===== config.mk =====
export PLATFORM = asap7
export DESIGN_NAME = clock_display_scan_flat
export DESIGN_NICKNAME = d
export VERILOG_FILES = /design/src/rtl/clock_display_scan_if.sv /design/src/rtl/clock_display_scan.sv /design/src/flat_wrapper.sv
export SDC_FILE = /design/constraint.sdc
export NUM_CORES = 1
export LEC_CHECK = 0
export ABC_AREA = 0
export BUFFER_PORTS_ARGS = -buffer_cell BUFx4_ASAP7_75t_R
export CAP_MARGIN = 0
export CORE_ASPECT_RATIO = 1.75
export CORE_MARGIN = 1
export CORE_UTILIZATION = 45
export CORNER = WC
export DETAILED_ROUTE_END_ITERATION = 8
export GPL_TIMING_DRIVEN = 0
export PLACE_DENSITY = 0.73
export SYNTH_ARGS = -nofsm -noshare
export SYNTH_HDL_FRONTEND = slang
export SYNTH_SLANG_ARGS = --single-unit

===== constraint.sdc =====
# times in ps, capacitances in fF
create_clock -name clk -period 1000 [get_ports clk]
set_input_delay 200 -clock clk [delete_from_list [all_inputs] [get_ports clk]]
set_output_delay 200 -clock clk [all_outputs]
set_load 0.5 [all_outputs]

===== src/rtl/clock_display_scan_if.sv =====
// rtl/clock_display_scan_if.sv - time bus from the CLOCK block into the display scanner
// The master side is the CLOCK block; the scanner only ever listens.
interface clock_display_scan_if;
   logic [5:0] sec;
   logic [5:0] min;
   logic [4:0] hr;
   logic       AMPM;

   modport master (output sec, output min, output hr, output AMPM);
   modport slave  (input  sec, input  min, input  hr, input  AMPM);
endinterface


===== src/rtl/clock_display_scan.sv =====
// rtl/clock_display_scan.sv - 6-digit multiplexed HH MM SS display driver with per-frame time snapshot
// Optional leading-zero blanking of the hours tens digit: define CLOCK_DISPLAY_LZB_EN.
module clock_display_scan #(
   parameter int SCAN_DIV     = 1000,
   parameter int BLANK_CYCLES = 1
) (
   input  logic                       clk,
   input  logic                       rst,
   clock_display_scan_if.slave        time_bus,
   output logic [5:0]                 an,
   output logic [6:0]                 seg,
   output logic                       dp
);

   localparam int PW = (SCAN_DIV > 2) ? $clog2(SCAN_DIV) : 1;
   localparam logic [PW-1:0] PRESC_LAST = PW'(SCAN_DIV - 1);
   localparam logic [PW-1:0] BLANK_END  = PW'(BLANK_CYCLES);

   logic [PW-1:0] presc_q, presc_d;
   logic [2:0]    digit_q, digit_d;
   logic          snap_valid_q, snap_valid_d;
   logic [5:0]    snap_sec_q, snap_sec_d;
   logic [5:0]    snap_min_q, snap_min_d;
   logic [4:0]    snap_hr_q, snap_hr_d;
   logic          snap_pm_q, snap_pm_d;
   logic [5:0]    an_q, an_d;
   logic [6:0]    seg_q, seg_d;
   logic          dp_q, dp_d;

   logic          term_cnt;
   logic          capture;
   logic          time_ok;
   logic          lead_blank;
   logic [2:0]    sec_tens, min_tens, hr_tens;
   logic [3:0]    digit_val;

   // Fields are all below 64, so a compare ladder is enough for the tens digit.
   function automatic logic [2:0] tens_of(input logic [5:0] v);
      if (v >= 6'd50)      return 3'd5;
      else if (v >= 6'd40) return 3'd4;
      else if (v >= 6'd30) return 3'd3;
      else if (v >= 6'd20) return 3'd2;
      else if (v >= 6'd10) return 3'd1;
      else                 return 3'd0;
   endfunction

   function automatic logic [3:0] ones_of(input logic [5:0] v, input logic [2:0] t);
      return 4'(v - 6'(t) * 6'd10);
   endfunction

   function automatic logic [6:0] seg_of(input logic [3:0] d);
      case (d)
         4'd0:    return 7'h40;
         4'd1:    return 7'h79;
         4'd2:    return 7'h24;
         4'd3:    return 7'h30;
         4'd4:    return 7'h19;
         4'd5:    return 7'h12;
         4'd6:    return 7'h02;
         4'd7:    return 7'h78;
         4'd8:    return 7'h00;
         4'd9:    return 7'h10;
         default: return 7'h7F;
      endcase
   endfunction

   always_comb begin
      term_cnt = (presc_q == PRESC_LAST);
      presc_d  = term_cnt ? '0 : presc_q + 1'b1;
      digit_d  = digit_q;
      if (term_cnt) digit_d = (digit_q == 3'd5) ? 3'd0 : digit_q + 3'd1;

      // The very first edge after reset loads a snapshot; later ones only at frame wrap.
      capture      = !snap_valid_q || (term_cnt && digit_q == 3'd5);
      snap_valid_d = snap_valid_q;
      snap_sec_d   = snap_sec_q;
      snap_min_d   = snap_min_q;
      snap_hr_d    = snap_hr_q;
      snap_pm_d    = snap_pm_q;
      if (capture) begin
         snap_valid_d = 1'b1;
         snap_sec_d   = time_bus.sec;
         snap_min_d   = time_bus.min;
         snap_hr_d    = time_bus.hr;
         snap_pm_d    = time_bus.AMPM;
      end

      time_ok = snap_valid_q && (snap_sec_q <= 6'd59) && (snap_min_q <= 6'd59) &&
                (snap_hr_q != 5'd0) && (snap_hr_q <= 5'd12);

      sec_tens = tens_of(snap_sec_q);
      min_tens = tens_of(snap_min_q);
      hr_tens  = tens_of({1'b0, snap_hr_q});

      case (digit_q)
         3'd0:    digit_val = ones_of(snap_sec_q, sec_tens);
         3'd1:    digit_val = {1'b0, sec_tens};
         3'd2:    digit_val = ones_of(snap_min_q, min_tens);
         3'd3:    digit_val = {1'b0, min_tens};
         3'd4:    digit_val = ones_of({1'b0, snap_hr_q}, hr_tens);
         3'd5:    digit_val = {1'b0, hr_tens};
         default: digit_val = 4'hF;
      endcase

`ifdef CLOCK_DISPLAY_LZB_EN
      lead_blank = time_ok && (digit_q == 3'd5) && (hr_tens == 3'd0);
`else
      lead_blank = 1'b0;
`endif

      if (!time_ok)        seg_d = 7'h3F;
      else if (lead_blank) seg_d = 7'h7F;
      else                 seg_d = seg_of(digit_val);

      if ((presc_q < BLANK_END) || lead_blank) an_d = 6'h3F;
      else                                      an_d = ~(6'b1 << digit_q);

      dp_d = !((digit_q == 3'd0) && time_ok && snap_pm_q);
   end

   always_ff @(posedge clk or posedge rst) begin
      if (rst) begin
         presc_q      <= '0;
         digit_q      <= 3'd0;
         snap_valid_q <= 1'b0;
         snap_sec_q   <= 6'd0;
         snap_min_q   <= 6'd0;
         snap_hr_q    <= 5'd0;
         snap_pm_q    <= 1'b0;
         an_q         <= 6'h3F;
         seg_q        <= 7'h7F;
         dp_q         <= 1'b1;
      end else begin
         presc_q      <= presc_d;
         digit_q      <= digit_d;
         snap_valid_q <= snap_valid_d;
         snap_sec_q   <= snap_sec_d;
         snap_min_q   <= snap_min_d;
         snap_hr_q    <= snap_hr_d;
         snap_pm_q    <= snap_pm_d;
         an_q         <= an_d;
         seg_q        <= seg_d;
         dp_q         <= dp_d;
      end
   end

   assign an  = an_q;
   assign seg = seg_q;
   assign dp  = dp_q;

endmodule


===== src/flat_wrapper.sv =====
// flat-port wrapper written by rule: the top's interface ports become plain ports
module clock_display_scan_flat 
#(
   parameter int SCAN_DIV     = 1000,
   parameter int BLANK_CYCLES = 1
)
  (clk, rst, an, seg, dp, time_bus_sec, time_bus_min, time_bus_hr, time_bus_AMPM);
  clock_display_scan_if time_bus_i ();
  input  logic clk;
  input  logic rst;
  output logic [5:0] an;
  output logic [6:0] seg;
  output logic dp;
  input wire logic [$bits(time_bus_i.sec)-1:0] time_bus_sec;
  input wire logic [$bits(time_bus_i.min)-1:0] time_bus_min;
  input wire logic [$bits(time_bus_i.hr)-1:0] time_bus_hr;
  input wire logic [$bits(time_bus_i.AMPM)-1:0] time_bus_AMPM;
  assign time_bus_i.sec = time_bus_sec;
  assign time_bus_i.min = time_bus_min;
  assign time_bus_i.hr = time_bus_hr;
  assign time_bus_i.AMPM = time_bus_AMPM;
  clock_display_scan #(.SCAN_DIV(SCAN_DIV), .BLANK_CYCLES(BLANK_CYCLES)) u_core (.clk(clk), .rst(rst), .time_bus(time_bus_i), .an(an), .seg(seg), .dp(dp));
endmodule

==> impl_metrics.py, run 1 <==
metrics = {
    "status": {
        "outcome": "finished clean",
    },
    "route": {
        "firstDrtPassIters": 3,
        "dr_wl_m3_um": 421,
        "wl_m2_um": 237,
        "routed_wl_um": 719,
        "drc_errors": 0,
        "via_per_inst": 5.90,
        "drtAntennaViolNets": 0,
        "drtIter0Drc": 65,
        "wl_m4_um": 40,
        "post_drt_wl_per_cell_um": 1.48,
        "vias": 2873,
    },
    "sta": {
        "max_freq_mhz": 1250,
        "worst_slew_pin_slew_ps": 118,
        "finalHoldViolations": 0,
        "period_needed_ps": 798,
        "drv_slew": 0,
        "fin_skew_ps": 5.81,
        "setup_viol": 0,
        "period_share_pct": 79.8,
        "fin_tns_setup_ps": 0,
        "max-slew-margin-rel_pct": 63.0,
        "rsz0062_at_grt": "false",
    },
    "finish": {
        "layout-drive-gt1-share_pct": 33.6,
        "nNetsFinal": 414,
        "antenna_cells": 0,
        "instances_no_fill": 487,
        "area_delta_synth_final_pct": 22.4,
    },
    "synthesis": {
        "synthFlopType": "DFFASRHQNx1",
        "ys_warn_count": 1,
        "synth_top_area_cell": "DFFASRHQNx1",
        "synth_cell_type_count": 40,
        "yosysSeqAreaShare_pct": 41.5,
        "syn_area_per_cell_um2": 0.138,
        "synth_area_um2": 42.0,
        "synthTopCellsByArea": "DFFASRHQNx1 (42%), AO21x1 (5.0%), NOR2x1 (4.6%)",
        "ys_async_sr_fraction_pct": 100,
        "syn_inst": 304,
        "synth-seq-cells": 46,
        "synth_top_area_share_pct": 41.5,
    },
    "clock_network": {
        "clockBufferDepth": 2,
        "root_buffer": "BUFx4",
        "cts_tree": "done",
        "clk_pin_slew_ps": 43,
        "cts_sinks": 46,
        "cts_setup_buffers": 0,
        "post_cts_resized": 0,
        "clk_latency_ps": 86,
        "htreeDepth": 2,
        "cts_hold_buf": 0,
        "numCtsBuffers": 5,
    },
    "setup_path": {
        "timing.rr.end": "u_core.seg[3]",
        "max_stage_delay_ps": 111,
        "critical-path-top-delay-family": "simple AND/OR/NAND/NOR gates",
        "r2r_slack_ps": 202,
        "critPathCaptureType": "register",
        "start_kind": "register",
        "cp_cell_sequence": "BUFx3 > NAND2x1 > OR4x1 > OA211x2 > AND3x1 > FAx1 > AND2x2 > AO21x1 > AO32x1 > OR3x1 > INVx1 > AND3x1 > AO21x1 > AO221x2",
        "cp.arrival_ps": 856,
        "criticalPathCategory": "register to register",
        "required_ps": 1059,
        "r2r-start": "u_core.snap_sec_q[2]",
        "path_buf_inv": 2,
        "critPathMaxFanout": 8,
        "slowest_stage": "DFFASRHQNx1",
        "reg2reg_depth": 14,
    },
    "worst_hold_path": {
        "hp-start": "u_core.presc_q[0]",
        "hold_depth": 0,
        "min_to": "u_core.presc_q[0]",
        "hold_class": "register to register",
    },
    "flow_run": {
        "drv_cap": 0,
    },
    "placement": {
        "placedCellCount": 479,
        "port-buffer-count": 33,
        "gp_congestion": 0.511,
        "hpwl_um": 571,
    },
    "floorplanning": {
        "chipWidth_um": 9.30,
        "initial_core_util_pct": 45.7,
        "die_h_um": 14.8,
        "die_area_um2": 137,
        "num_rows": 47,
        "ios": 34,
        "core_area_um2": 91.8,
    },
    "global_route": {
        "grt_pass1_wl_mm": 1.22,
        "grt_start_max_net_pins": 19,
        "overflow": 0,
        "first_global_vias": 2735,
        "track_usage_pct": 6.84,
    },
    "power": {
        "vdd_drop_max_mv": 0.545,
        "p_leak_nw": 526,
        "power.density_nw_per_um2": 1870,
    },
}
[placed cells by master (no fill, tap or decap), drive strengths merged]
master | synthesis | final
AO32 | 1 | 1
NOR2 | 22 | 22
AO222 | 1 | 1
INV | 38 | 41
OR3 | 17 | 17
OA31 | 1 | 1
OA211 | 12 | 12
XOR2 | 4 | 4
AOI211 | 1 | 1
AOI21 | 6 | 6
OAI21 | 6 | 6
AND3 | 17 | 17
MAJ | 1 | 1
BUF | 16 | 56
AND4 | 5 | 5
AOI22 | 2 | 2
AO21 | 36 | 36
DFFASRHQN | 46 | 46
NAND2 | 19 | 19
AOI221 | 1 | 1
AO31 | 1 | 1
OA21 | 11 | 11
NAND3 | 1 | 1
FA | 2 | 2
AO22 | 1 | 1
OR2 | 9 | 9
AND2 | 12 | 12
OR4 | 9 | 9
TIEHI | 1 | 47
XNOR2 | 1 | 1
AO221 | 4 | 4
[cells in the mapped netlist (2+ instances only)]
master,number
AND2x2,11
AND3x1,17
AND4x1,5
AO21x1,24
AO21x2,12
AO221x1,2
AO221x2,2
AOI21x1,6
AOI22x1,2
BUFx12f,2
BUFx2,2
BUFx3,7
BUFx6f,4
DFFASRHQNx1,46
FAx1,2
INVx1,33
INVx2,4
NAND2x1,19
NOR2x1,22
OA211x2,12
OA21x2,11
OAI21x1,6
OR2x2,9
OR3x1,17
OR4x1,9
XOR2x2,4
[logic make-up (layout without fill, tap and decap cells)]
family                     count (synthesis)  count (layout)  synth area share (%)
xor gates and xnor gates                   5               5                  1.91
adders and majority gates                  3               3                  1.28
buffers and inverters                     54              97                  8.89
and+or+nand+nor                          111             111                  23.9
DFF                                       46              46                  41.5
other                                      1              47                 0.104
AOI/OAI and AO/OA                         84              84                  22.4
[layout make-up]
| type | count | area (um^2) |
|---|---|---|
| clock inverter | 3 | 0.306 |
| buffer | 16 | 1.98 |
| fill | 516 | 40.4 |
| clock buffer | 5 | 0.510 |
| sequential | 46 | 17.4 |
| inverter | 38 | 1.76 |
| multi-input combinational | 203 | 20.8 |
| timing repair buffer | 35 | 3.83 |
| tap | 94 | 2.74 |
| tie | 47 | 2.06 |
[flip-flops by register name, summed over array words and instances, names as in the netlist]
name	flops
u_core.digit_q	3
u_core.seg	7
u_core.snap_hr_q	5
u_core.snap_pm_q	1
u_core.snap_min_q	6
u_core.snap_sec_q	6
u_core.snap_valid_q	1
u_core.presc_q	10
u_core.dp	1
u_core.an	6
[through the flow]
step / setup slack, ps / utilization [%] / power (mW) / area, um^2 / hold slack [ps]
floorplan: 255 / - / 0.0666 / 44.0 / 88.0
global placement: 219 / 54.6 / 0.0720 / 50.1 / 92.4
detailed placement: 214 / 55.1 / 0.0730 / 50.6 / 94.7
CTS: 206 / 56.0 / 0.0966 / 51.4 / 94.4
global route: 182 / 56.0 / 0.0998 / 51.4 / 98.0
finish: 202 / 56.0 / 0.0960 / 51.4 / 94.7
[power by group]
group,internal (mW),total [mW],switching [mW]
sequential,0.0353,0.0376,0.00223
clock,0.00867,0.0240,0.0153
combinational,0.0179,0.0343,0.0160
[layer usage]
layer | part of all wire (%) | global-route usage, %
M7 | 0 | 0
M6 | 0 | 0
M5 | 2.8 | 2.27
M4 | 5.6 | 1.90
M3 | 59 | 16.5
M2 | 33 | 12.1
[how the worst max path moves through the flow]
stage / start / endpoint / slack, ps / cells past startpoint
after global placement: u_core.snap_sec_q[2] / u_core.seg[3] / 219 / 14
after global routing: u_core.snap_sec_q[2] / u_core.seg[3] / 182 / 14
final: u_core.snap_sec_q[2] / u_core.seg[3] / 202 / 14
after detailed placement: u_core.snap_sec_q[2] / u_core.seg[3] / 214 / 14
after floorplan: u_core.snap_sec_q[2] / u_core.seg[3] / 255 / 14
after CTS: u_core.snap_sec_q[2] / u_core.seg[3] / 206 / 14
[worst reg2reg max path: cells and delay by family (launching register included)]
kind | cells | stage delay (ps)
simple gates | 6 | 276
buf+inv | 2 | 107
compound gates | 5 | 219
flops | 1 | 111
fa+ha+maj | 1 | 58
Note: power is estimated with default switching activity, not from simulation.
==> run 2: changes to the inputs <==
PLACE_DENSITY = 0.76   (was 0.73)
clock period = 690 ps   (was 1000 ps; I/O delays follow)
==> run 2 against run 1 <==
  * Largest power group is now combinational cells
  * Cell count rose by 3.5%
  * Non-clock buffer count is 17 higher
  * Design area rose by 3.2%
  * Clock-buffer cell count is 1 higher
  * Maximum frequency increased by 16%
  * Combinational power increased by 62%
  * Clock skew shrank 0.23 ps
  * Clock power increased by 54%
  * Critical endpoint unchanged
  * Largest cell class unchanged
  * Worst hold slack worse by 16 ps
  * Sequential cell count did not move
  * Core utilization up 1.8 points
  * Sequential share of layout area down 1.0 points
==> impl_metrics.py, run 2 (synthesis gave the netlist of run 1 again) <==
metrics = {
    "power": {
        "p_sw_mw": 0.0487,
        "vdd_drop_max_mv": 0.977,
        "p_total_mw": 0.146,
        "seqPwrFrac_pct": 36.8,
        "swShare_pct": 33.3,
        "power.density_nw_per_um2": 2750,
        "p_comb_share_pct": 37.9,
        "p_leak_nw": 550,
        "power.internal_mw": 0.0968,
        "clkPwrFrac_pct": 25.3,
    },
    "setup_path": {
        "start_kind": "register",
        "cp.arrival_ps": 763,
        "setup.worst_path.start": "u_core.snap_sec_q[2]",
        "critPathMaxFanout": 6,
        "r2r_slack_ps": 5,
        "reg2reg_depth": 15,
        "criticalPathCategory": "register to register",
        "timing.rr.end": "u_core.seg[3]",
        "required_ps": 768,
        "r2r-start": "u_core.snap_sec_q[2]",
        "critPathCaptureType": "register",
    },
    "clock_network": {
        "clk_pin_slew_ps": 40,
        "cts_tree": "done",
        "clockBufferDepth": 2,
        "numCtsBuffers": 5,
        "cts_hold_buf": 0,
        "root_buffer": "BUFx4",
        "htreeDepth": 2,
        "cts_sinks": 46,
        "clk_latency_ps": 84,
    },
    "route": {
        "via_per_inst": 5.72,
        "drc_errors": 0,
        "top_layer": "M5",
        "dr_wl_m3_um": 444,
        "firstDrtPassIters": 2,
        "wl_m4_um": 35,
        "drtAntennaViolNets": 0,
        "drtIter0Drc": 36,
        "vias": 2882,
        "wl_m2_um": 236,
        "routed_wl_um": 740,
        "post_drt_wl_per_cell_um": 1.47,
    },
    "sta": {
        "setup_viol": 0,
        "drv_slew": 0,
        "max-slew-margin-rel_pct": 67.4,
        "max_freq_mhz": 1460,
        "holdWs_ps": 78.5,
        "final_critical_path_setup_slack_ps": 4.87,
        "period_needed_ps": 685,
        "rsz0062_at_grt": "true",
        "worst_slew_pin_slew_ps": 104,
        "fin_tns_setup_ps": 0,
        "fin_skew_ps": 5.57,
        "period_share_pct": 99.3,
        "finalHoldViolations": 0,
    },
    "placement": {
        "gp_congestion": 0.518,
        "placed_area_um2": 50.8,
        "hpwl_um": 591,
        "place_ws_ps": -57.7,
        "port-buffer-count": 33,
    },
    "floorplanning": {
        "die_area_um2": 137,
        "chipWidth_um": 9.30,
        "core_area_um2": 91.8,
        "ios": 34,
        "num_rows": 47,
        "initial_core_util_pct": 45.7,
        "die_h_um": 14.8,
    },
    "finish": {
        "num-fill-cells": 507,
        "final_common_cell": "TIEHIx1",
        "area_delta_synth_final_pct": 26.3,
        "nNetsFinal": 431,
        "largest_reg_flops": 10,
        "stdcell_area_um2": 53.1,
        "largest_register": "u_core.presc_q",
        "antenna_cells": 0,
        "final_cell_mix": "TIEHIx1 (47), DFFASRHQNx1 (46), BUFx4 (38), INVx1 (30), AO21x1 (24)",
        "layout-drive-gt1-share_pct": 37.3,
    },
    "global_route": {
        "grt_pass1_wl_mm": 1.25,
        "first_global_vias": 2799,
        "grt_start_max_net_pins": 21,
        "overflow": 0,
        "track_usage_pct": 7.12,
    },
    "status": {
        "outcome": "finished clean",
    },
    "flow_run": {
        "drv_cap": 0,
    },
    "worst_hold_path": {
        "hold_class": "input pin to asynchronous set/reset pin",
    },
}
## run 2: worst max-delay path, stage by stage, from the launching register on
cell         delay (ps)
DFFASRHQNx1          95
BUFx3                41
NAND2x1              19
OR4x1                55
OA211x2              60
AND3x1               31
FAx1                 58
AND2x2               39
AO21x1               32
AO32x1               42
OR3x2                59
INVx3                16
BUFx3                31
AOI21x1              14
AO21x1               34
AO221x2              51
## run 2: per-stage QoR
step,instances,util [%]
finish,504,57.8
global route,504,57.8
CTS,503,57.7
detailed placement,479,55.4
global placement,477,54.8
floorplan,350,-
## run 2: layout make-up
type,count,area (um^2),area share (%)
tap,94,2.74,5.17
sequential,46,17.4,32.9
clock inverter,2,0.190,0.357
tie,47,2.06,3.87
inverter,38,1.81,3.41
multi-input combinational,203,20.9,39.5
timing repair buffer,52,5.19,9.78
clock buffer,6,0.714,1.35
buffer,16,1.98,3.74
## run 2: metal layers
layer  vias to the layer above  GRT usage [%]
M1                        1195              -
M4                          22           1.90
M6                           0              0
M7                           -              0
M3                          90           17.8
M5                           0           2.21
M2                        1575           12.1
## run 2: power by group through the flow
stage                     logic [mW]  registers (mW)  clock network, mW
after floorplan               0.0416          0.0556                  0
after global placement        0.0491          0.0560                  0
after detailed placement      0.0506          0.0560                  0
after CTS                     0.0550          0.0538             0.0379
after global routing          0.0582          0.0539             0.0401
final                         0.0554          0.0537             0.0369
## run 2: worst max-delay path by stage
stage / cells after the start / slack (ps) / end
2_1_floorplan: 14 / -27 / u_core.seg[3]
3_3_place_gp: 14 / -50 / u_core.seg[3]
5_1_grt: 15 / -8 / u_core.seg[3]
4_1_cts: 15 / 3 / u_core.seg[3]
6_report: 15 / 5 / u_core.seg[3]
3_5_place_dp: 14 / -58 / u_core.seg[3]
## run 2: repair_timing
action,in CTS,in global routing
pin swaps,5,2
setup endpoints to repair,4,4
gates resized for setup,1,1
setup buffers,16,1
